File: src/rtl/div_restore_core.sv
`default_nettype none
// ============================================================================
// Module      : div_restore_core
// Description : Sequential unsigned restoring divider. One quotient bit is
//               resolved per cycle.
// Revision    : 1.0 - initial release
// ============================================================================
module div_restore_core #(
    parameter int WIDTH = 8
) (
    input  logic             clk,
    input  logic             rst_n,
    input  logic             start,
    input  logic [WIDTH-1:0] dividend,
    input  logic [WIDTH-1:0] divisor,
    output logic             busy,
    output logic             done,
    output logic [WIDTH-1:0] quotient,
    output logic [WIDTH-1:0] remainder,
    output logic             div_by_zero
);

    localparam int                 CNT_W      = $clog2(WIDTH + 1);
    localparam logic [CNT_W-1:0]   c_CNT_INIT = CNT_W'(WIDTH);
    localparam logic [CNT_W-1:0]   c_CNT_LAST = CNT_W'(1);

    typedef enum logic [1:0] {
        S_IDLE = 2'd0,
        S_RUN  = 2'd1,
        S_DONE = 2'd2
    } state_t;

    state_t           r_state;
    state_t           w_state_next;

    // The MSB of the (WIDTH+1)-bit partial remainder and of M is always 0
    // between iterations, so only the low WIDTH bits are stored.
    logic [WIDTH-1:0] r_a;
    logic [WIDTH-1:0] r_q;
    logic [WIDTH-1:0] r_m;
    logic [CNT_W-1:0] r_cnt;
    logic             r_dbz;

    logic [WIDTH:0]   w_a_shift;
    logic [WIDTH:0]   w_diff;
    logic             w_sel;
    logic [WIDTH-1:0] w_a_next;
    logic [WIDTH-1:0] w_q_next;
    logic             w_load;
    logic             w_iter;

    // Shift, trial subtract, and the restore mux.
    assign w_a_shift = {r_a, r_q[WIDTH-1]};
    assign w_diff    = w_a_shift - {1'b0, r_m};
    assign w_sel     = ~w_diff[WIDTH];
    assign w_a_next  = w_sel ? w_diff[WIDTH-1:0] : w_a_shift[WIDTH-1:0];
    assign w_q_next  = {r_q[WIDTH-2:0], w_sel};

    assign w_load = (r_state == S_IDLE) && start;
    assign w_iter = (r_state == S_RUN);

    always_comb begin
        w_state_next = r_state;
        case (r_state)
            S_IDLE: if (start) w_state_next = S_RUN;
            S_RUN:  if (r_cnt == c_CNT_LAST) w_state_next = S_DONE;
            S_DONE: w_state_next = S_IDLE;
            default: w_state_next = S_IDLE;
        endcase
    end

    always_ff @(posedge clk or negedge rst_n) begin
        if (!rst_n) begin
            r_state <= S_IDLE;
        end else begin
            r_state <= w_state_next;
        end
    end

    always_ff @(posedge clk or negedge rst_n) begin
        if (!rst_n) begin
            r_a   <= '0;
            r_q   <= '0;
            r_m   <= '0;
            r_cnt <= '0;
            r_dbz <= 1'b0;
        end else if (w_load) begin
            r_a   <= '0;
            r_q   <= dividend;
            r_m   <= divisor;
            r_cnt <= c_CNT_INIT;
            r_dbz <= (divisor == '0);
        end else if (w_iter) begin
            r_a   <= w_a_next;
            r_q   <= w_q_next;
            r_cnt <= r_cnt - c_CNT_LAST;
        end
    end

    assign busy        = (r_state == S_RUN);
    assign done        = (r_state == S_DONE);
    assign quotient    = r_q;
    assign remainder   = r_a;
    assign div_by_zero = r_dbz;

endmodule
`default_nettype wire
File: config.mk
export PLATFORM = ihp-sg13g2
export DESIGN_NAME = div_restore_core
export DESIGN_NICKNAME = d
export VERILOG_FILES = /design/src/rtl/div_restore_core.sv
export SDC_FILE = /design/constraint.sdc
export NUM_CORES = 1
export LEC_CHECK = 0
export BUFFER_PORTS_ARGS = -buffer_cell sg13g2_buf_2
export CAP_MARGIN = 10
export CORE_ASPECT_RATIO = 0.5
export CORE_UTILIZATION = 36
export DETAILED_ROUTE_END_ITERATION = 7
export SLEW_MARGIN = 20
export SYNTH_ARGS = -nofsm -noshare
export SYNTH_HDL_FRONTEND = slang
export SYNTH_SLANG_ARGS = --single-unit
File: constraint.sdc
create_clock -name clk -period 1.9 [get_ports clk]
set_input_delay 0.57 -clock clk [delete_from_list [all_inputs] [get_ports clk]]
set_output_delay 0.57 -clock clk [all_outputs]
set_load 0.005 [all_outputs]
# Word-level counts from Yosys, hierarchy flattened
# Cells that the tools add are included.
# totals
word_cells	29
regBits	31
input_bits	19
output_inout_bits	19
# op_classes
n_mux	10
n_bitwise	1
n_eq_ne	5
n_reduce_logical	5
addsub	2
# ops
op	n
two-way mux 8 bit	5
subtractor 9 x 8 -> 9 bit	1
logical NOT 8 bit	1
two-way mux 4 bit	2
equality test 4 x 1 -> 1 bit, second input constant	1
two-way mux 2 bit	2
one-hot mux 2 bit (2 select lines)	1
subtractor 4 x 1 -> 4 bit, second input constant	1
equality test 2 x 1 -> 1 bit, second input constant	1
equality test 2 bit, second input constant	1
logical NOT 2 bit	1
!= test 2 x 1 -> 1 bit, second input constant	1
!= test 2 bit, second input constant	1
AND reduction 2 bit	1
nonzero test 2 bit	1
logical AND 1 bit	1
NOT 1 bit	1

# Logic depth before layout (Yosys ltp)
# Gate-level depths: netlist (run 1).
# logic_depth
ltp_word	4
ltp_mapped	9
depth_no_buf	8

# Worst setup path after synthesis (run 1)
# Ideal clock, no wire load.
# synth_timing
path_kind	reg-to-reg
start	register r_q[7] (netlist: quotient[7])
end	register r_a[7] (netlist: remainder[7])
n_path_buf	1
arrival_ps	1270
slack_ps	502
period_less_slack_ps	1398
required_ps	1772
path_stages_with_launch	10
setup_time_ps	128
path_cell_list	dfrbpq_1 -> nor2b_2 -> a221oi_1 -> nand4_1 -> a21oi_1 -> or4_1 -> buf_8 -> nand4_1 -> xor2_1 -> o21ai_1
# synth_between
elab_chain_len	4
# synth_rtl
item	line_no	source
start, declared	39	logic [WIDTH-1:0] r_q;
start signal, assigned	89	r_q <= dividend;
start signal, assigned	95	r_q <= w_q_next;
subtractor 9 x 8 -> 9 bit	54	assign w_diff = w_a_shift - {1'b0, r_m};
two-way mux 8 bit	56	assign w_a_next = w_sel ? w_diff[WIDTH-1:0] : w_a_shift[WIDTH-1:0];
two-way mux 8 bit	93	end else if (w_iter) begin
two-way mux 8 bit	87	end else if (w_load) begin
end signal, assigned	94	r_a <= w_a_next;
end, declared	38	logic [WIDTH-1:0] r_a;
# Every way passes these cells. The select of a mux whose other input is x is not followed.
# A chain may end at the register's enable or synchronous reset.

# Final worst setup path (run 1)
# layout_timing
start	register r_m[1]
end	register r_a[7] (netlist: remainder[7])
# layout_between
elab_chain_len	4
# layout_rtl
item	line_no	source
start, declared	40	logic [WIDTH-1:0] r_m;
start signal, assigned	90	r_m <= divisor;
subtractor 9 x 8 -> 9 bit	54	
two-way mux 8 bit	56	
two-way mux 8 bit	93	
two-way mux 8 bit	87	
# Every way passes these cells. The select of a mux whose other input is x is not followed.

==> key figures, run 1 <==
STA
  – Fmax: 0.629 GHz
  – Setup TNS: 0 ns
  – Final Hold Vio Count: 0
  – Tcrit/Tclk final: 0.837
  – Clock Skew: 0.00438 ns
  – RSZ-0062 raised after global routing: false
  – Slew at the pin closest to its max-slew limit: 0.488 ns
  – Period minus WS final: 1.59 ns
  – Max-slew headroom: 0.805
  – Final slew viol count: 0
  – Final setup viols: 0
  – WHS: 0.303 ns
  – Max-fanout violation count: 0

Floorplanning
  – Initial Util: 0.379
  – Die height: 102 um
  – Die Span X: 170 um
  – Die area: 17400 um^2
  – I/O pins: 38
  – Number of core rows: 17
  – Area of the core: 8640 um^2
  – Tap Count: 0

Finish
  – Post-layout instance area: between 3000 and 4000 um^2
  – Antenna cell count: 0
  – Nets: roughly 280
  – Share of cells above drive strength 1: 0.198
  – Commonest non-fill, non-tap cell in the layout: buf_2
  – Area Overhead vs Synth: 15.9%
  – Final std cells w/o fill: 263
  – Fillers: 543
  – Commonest cells after routing, fill and taps aside: buf_2, dfrbpq_1, o21ai_1, a22oi_1, nand2_1

Synthesis
  – Main combinational cell family by area after synthesis: simple AND/OR/NAND/NOR gates
  – Dominant synthesized flop cell: dfrbpq_1
  – Post-synthesis mux area share: 0.0394
  – XOR/XNOR Fraction of Synth Area: 0.0533
  – Library cells used by synthesis: 26
  – Yosys warns: 1
  – Register area share after synthesis: 0.465
  – Syn_area_per_cell: 15.6 um^2
  – Syn Std Cell Area: 3270 um^2
  – Mapped Cells: 209
  – Mapped Nets: between 200 and 250
  – Synth Register Bits: 31
  – Complex-gate fraction of the synthesized area: 0.193
  – Simple-Gate Fraction of Synth Area: 0.204

Drt
  – DRT antenna net count: 0
  – Final WL: 6.58 mm
  – Routed WL per cell: 25.0 um
  – Via-to-Cell Ratio: 6.40
  – Drt pass-1 iters: 4
  – First DRT Iteration DRCs: 84
  – Drc violations: 0
  – Routed via count: 1684

Status
  – Status: finished clean

Setup path
  – Slowest CP cell: dfrbpq_1
  – Family with the most delay on the worst path: simple AND/OR/NAND/NOR gates
  – Data arrival time of the worst path: 1.69 ns
  – Slowest cell delay on critical path: 0.23 ns
  – Crit. End Element: register
  – Setup crit start kind: register
  – Setup slack, reg-to-reg: 0.31 ns
  – Crit Path Class: reg -> reg
  – WP buf/inv: 0
  – Worst-path maximum fanout: 7
  – Critical-path cell list: nor2b_1 > a221oi_1 > nand4_1 > a21oi_1 > or4_1 > nand4_1 > xor2_1 > o21ai_1
  – Critical path's most frequent cell: nand4_1
  – CP required: around 2.0 ns

Global route
  – Number of global-route vias before repair: 1727
  – GRT Max-Usage Layer: Metal2
  – Largest net degree at the start of global routing: 9
  – Grt Metal3 use: 0.0822
  – GR Util All Layers: 0.0549
  – GR Overflow Total: 0
  – Initial antenna violation count: 0
  – GR Util Metal4: 0.00131
  – Global-route wire length before repair: approximately 11 mm
  – GR Util Metal2: 0.143

Placed design
  – Placer Congestion: 0.463
  – Dpl cells: 252
  – DP HPWL: 5.09 mm
  – Placed inst area: about 3600 um^2
  – Port Buffers: 37

CTS
  – Clock latency on the worst-skew pair: 0.22 ns
  – Clk sinks: 31
  – TritonCTS clock tree: built
  – Clk buf depth: 2
  – CTS buffer count: 9
  – H-tree depth: 3
  – Clock Tree Root: buf_4
  – Post-CTS Hold Buffers: 0
  – Gates resized, CTS repair: 0
  – Clock Pin Slew Worst Setup and Hold Paths: 0.04 ns

Power
  – Worst vdd ir: 11.1 mV
  – Pwr Total: 3380 uW
  – Leakage: 0.319 uW
  – Pwr/cell area: ~890 nW/um^2

Hold path
  – Hold/Removal Path Class: reg -> reg

Run
  – Max cap viols: 0
## worst min-delay path: cells and delay by family, from the launching register on
family	cells	cell delay, ns
AO/OA/AOI/OAI	1	0.06
flip-flops	1	0.18
buffers and inverters	1	0.03
## per-layer routing
layer	wire, um	vias to the layer above
Metal5	1	-
Metal2	3660	750
Metal3	2710	47
Metal1	-	885
Metal4	203	2
## state kept, by name (all words and copies together), names as in the netlist
| name | flops |
|---|---|
| quotient | 8 |
| r_cnt | 4 |
| remainder | 8 |
| div_by_zero | 1 |
| r_state | 2 |
| r_m | 8 |
## logic make-up (layout without fill, tap and decap cells)
logic type	after synthesis	count (layout)
and+or+nand+nor	76	76
buffers and inverters	21	75
DFF	31	31
AOI/OAI and AO/OA	62	62
muxes	7	7
xor gates and xnor gates	12	12
## final timing paths
| path | to | startpoint | cells after the start |
|---|---|---|---|
| min in group asynchronous | quotient[7] | rst_n | 1 |
| setup reg to reg | remainder[7] | r_m[1] | 8 |
| hold / removal | div_by_zero | div_by_zero | 2 |
| setup / recovery | remainder[7] | r_m[1] | 8 |
| hold reg to reg | div_by_zero | div_by_zero | 2 |
| max in group asynchronous | r_m[3] | rst_n | 3 |
## report_power, final
group          switching, uW  total, uW  internal, uW
registers                229       1580          1350
logic                    767       1460           697
clock network            160        335           174
total                   1160       3380          2220
## cell type report
cell class	instances	area, um^2	area share
Multi-Input combinational cell	157	1600	0.422
Sequential cell	31	1520	0.401
Timing Repair Buffer	51	457	0.121
Clock buffer	9	131	0.0345
Inverter	14	76.2	0.0201
Clock inverter	1	5.44	0.00144
## stage by stage
| step | util | setup WS [ns] |
|---|---|---|
| after floorplan | - | 0.502 |
| after global placement | 0.422 | 0.267 |
| after detailed placement | 0.422 | 0.172 |
| after CTS | 0.438 | 0.156 |
| after global routing | 0.439 | 0.136 |
| final | 0.439 | 0.310 |
## what timing repair did
item	4_1_cts	5_1_grt
hold endpoints to repair	0	0
setup buffers	0	1
setup endpoints to repair	0	4
## synthesized netlist by cell type (6+ instances only)
master / count / area, um^2
nor2b_1: 9 / 81.6
o21ai_1: 29 / 263
mux2_1: 6 / 109
and2_1: 6 / 54.4
nand3_1: 12 / 109
nor2_1: 13 / 94.3
inv_1: 14 / 76.2
a21oi_1: 7 / 63.5
nand2_1: 18 / 131
xnor2_1: 8 / 116
a22oi_1: 19 / 206
dfrbpq_1: 31 / 1520
No activity file was read; power rests on OpenSTA's default activity.
==> inputs of run 2 (changes only) <==
Settings changed: ABC_AREA set to 1.
Clock period 1.9 ns to 1.47 ns, I/O delays scaled along.
==> run 2 against run 1 <==
  * The flow now finishes with violations (negative setup slack)
  * Critical path depth grew 10
  * Via count grew 0.89%
  * Routed wire length grew 1.7%
  * Setup slack lost 0.38 ns
  * Maximum frequency grew 3.0%
  * Clock skew shrank 0.00064 ns
  * Critical path type unchanged
==> key figures, run 2 <==
Drt
  – Routed WL per cell: 21.5 um (-14%)
  – Via-to-Cell Ratio: 5.46 (-15%)
  – DRT antenna net count: 0 (unchanged)
  – Drt pass-1 iters: 4 (unchanged)
  – First DRT Iteration DRCs: 71 (-15%)
  – Metal2 WL: 3.80 mm (+3.7%)
  – Routed via count: 1699 (+0.89%)
  – Metal4 WL post-DR: 187 um (-7.9%)
  – Drc violations: 0 (unchanged)
  – Final WL: 6.69 mm (+1.7%)
  – Metal3 wire length: 2.71 mm (-0.15%)

Finish
  – Multi-input logic area: 1290 um^2 (-20%)
  – Fillers: 449 (-17%)
  – Antenna cell count: 0 (unchanged)
  – Commonest non-fill, non-tap cell in the layout: buf_1
  – Share of cells above drive strength 1: 0.225 (+0.0274)
  – FF/Latch Area: 1520 um^2 (+0.24%)
  – Post-layout instance area: 3930 um^2 (+3.8%)
  – Commonest cells after routing, fill and taps aside: buf_1, nand2_1, buf_2, dfrbpq_1, inv_1
  – Area Overhead vs Synth: 31.9%
  – Nets: 331 (+17%)

CTS
  – Clock Pin Slew Worst Setup and Hold Paths: 0.04 ns (about the same)
  – Post-CTS Hold Buffers: 0 (unchanged)
  – H-tree depth: 3 (unchanged)
  – TritonCTS clock tree: built
  – Clock Tree Root: buf_4
  – Clk buf depth: 2 (unchanged)
  – Clock latency on the worst-skew pair: 0.22 ns (about the same)
  – CTS buffer count: 9 (unchanged)
  – Clk sinks: 31 (unchanged)

Synthesis
  – Synth Register Bits: 31 (unchanged)
  – Syn Std Cell Area: 2980 um^2 (-8.8%)
  – Register area share after synthesis: 0.509 (+0.0446)
  – Synth top area cells: dfrbpq_1, nand2_1, o21ai_1
  – Library cells used by synthesis: 25 (-3.8%)
  – Most frequent cell after synthesis: nand2_1
  – Syn_area_per_cell: 14.7 um^2 (-6.1%)
  – Yosys top cell area share: 0.509 (+0.0446)
  – Largest area contributor in the netlist: dfrbpq_1
  – Most frequent cells after synthesis: nand2_1, dfrbpq_1, inv_1
  – Mapped Cells: 203 (-2.9%)
  – Dominant synthesized flop cell: dfrbpq_1
  – Mapped Nets: 222 (-2.6%)
  – Yosys warns: 1 (unchanged)

STA
  – Max-slew headroom: 0.908 (+0.102)
  – WHS: 0.302 ns (-0.00102 ns)
  – Clock Skew: 0.00374 ns (-0.000637 ns)
  – Period minus WS final: 1.54 ns (-0.0464 ns)
  – Fmax: 0.648 GHz (+3.0%)
  – Tcrit/Tclk final: 1.05 (+0.213)
  – Max-fanout violation count: 0 (unchanged)
  – RSZ-0062 raised after global routing: true
  – Worst Setup Slack, final: -0.0737 ns (-0.384 ns)
  – Final setup viols: 2 (+2)
  – Final slew viol count: 0 (unchanged)
  – Final Hold Vio Count: 0 (unchanged)
  – Slew at the pin closest to its max-slew limit: 0.232 ns (-0.257 ns)

Hold path
  – Hold path cells: 2 (unchanged)
  – Hold/Removal Path Class: reg -> reg

Setup path
  – Critical R2R Launch: r_m[0]
  – RR Endpoint: remainder[1]
  – Setup crit start kind: register
  – CP required: 1.57 ns (-0.43 ns)
  – Worst-path maximum fanout: 2 (-5)
  – Crit Path Class: reg -> reg
  – Data arrival time of the worst path: 1.64 ns (-0.05 ns)
  – Crit path from: r_m[0]
  – FF-to-FF path depth: 18 (+10)
  – Setup slack, reg-to-reg: -0.07 ns (-0.38 ns)
  – Crit path to: remainder[1]
  – Crit. End Element: register

Floorplanning
  – Initial Util: 0.385 (+0.00626)
  – Die Span X: 164 um (-3.6%)
  – Number of core rows: 16 (-1)
  – I/O pins: 38 (unchanged)
  – Tap Count: 0 (unchanged)
  – Die area: 16300 um^2 (-6.4%)
  – Area of the core: 7750 um^2 (-10%)
  – Die height: 99.4 um (-2.9%)

Placed design
  – Port Buffers: 37 (unchanged)
  – Placed inst area: 3430 um^2 (-5.9%)
  – Placer Congestion: 0.486 (+4.8%)
  – DP HPWL: 4.50 mm (-12%)
  – Pre-CTS setup slack: -0.000364 ns (-0.172 ns)

Global route
  – Largest net degree at the start of global routing: 9 (unchanged)
  – Number of global-route vias before repair: 1529 (-11%)
  – GR Overflow Total: 0 (unchanged)
  – Global-route wire length before repair: 9.21 mm (-15%)
  – Initial antenna violation count: 0 (unchanged)
  – GR Util All Layers: 0.0519 (-0.00296)

Status
  – Failing checks: negative setup slack
  – Status: finished with violations

Run
  – Max cap viols: 0 (unchanged)
run 2: cell types whose count changed in the layout (fill, tap and decap cells not counted), sizes merged, moves of 4 or more:
cell    delta
a221oi     -5
o21ai      -7
a22oi     -12
inv       +14
nor2b      -8
mux2       -6
nor2       -4
and2       -4
a21oi      -4
nand3      +4
buf       +51
nand2     +40
run 2: metrics by stage:
step             TNS, ns   util  instances
3_3_place_gp           0  0.442        255
2_1_floorplan          0      -        203
5_1_grt            -1.22  0.507        311
4_1_cts                0  0.463        266
6_report         -0.0991  0.507        311
3_5_place_dp   -0.000364  0.442        255
run 2: layout make-up:
class / instances / share of cell area
sequential: 31 / 0.387
multi-input combinational: 140 / 0.327
timing repair buffer: 102 / 0.211
inverter: 28 / 0.0401
clock inverter: 1 / 0.00138
clock buffer: 9 / 0.0332
run 2: cell families (layout without fill, tap and decap cells):
group                  Yosys count  count (layout)  synth area share
XOR/XNOR                        10              10            0.0487
multiplexers                     1               1           0.00608
flip-flops                      31              31             0.509
AND/OR/NAND/NOR                 96              96             0.267
AO/OA/AOI/OAI                   33              33             0.106
buffers and inverters           32             140            0.0633
run 2: layer usage:
layer	vias up	GRT usage	share of wire
Metal4	0	0	0.028
Metal5	-	0	0
Metal3	32	0.0806	0.40
Metal2	771	0.134	0.57
Metal1	896	-	-
run 2: worst min path at each step:
stage	slack, ns	end	start
after global placement	0.29	r_state[1]	r_cnt[0]
after global routing	0.32	r_state[1]	r_cnt[0]
after CTS	0.31	r_state[1]	r_cnt[0]
after detailed placement	0.29	div_by_zero	div_by_zero
after floorplan	0.27	r_state[1]	r_cnt[0]
final	0.30	r_state[1]	r_cnt[0]
run 2: repair_timing:
action,in CTS,in global routing
setup buffers,1,46
pin swaps,0,8
endpoints found under the setup margin,5,9
endpoints found under the hold margin,0,0
gates resized for setup,2,7
run 2: worst max-delay path, stage by stage (launching register included):
cell	delay, ns
dfrbpq_2	0.19
inv_2	0.03
nor2_2	0.07
buf_1	0.08
buf_1	0.08
buf_1	0.06
buf_1	0.06
buf_1	0.06
buf_1	0.06
buf_1	0.07
buf_1	0.07
buf_1	0.06
buf_1	0.07
buf_1	0.08
buf_1	0.09
xor2_1	0.11
nand2_1	0.07
nand3_1	0.05
o21ai_1	0.05
Power of run 2 is left out: the tool's default activity adds up to more than one toggle a clock period on the data nets, which glitch-free logic cannot reach.
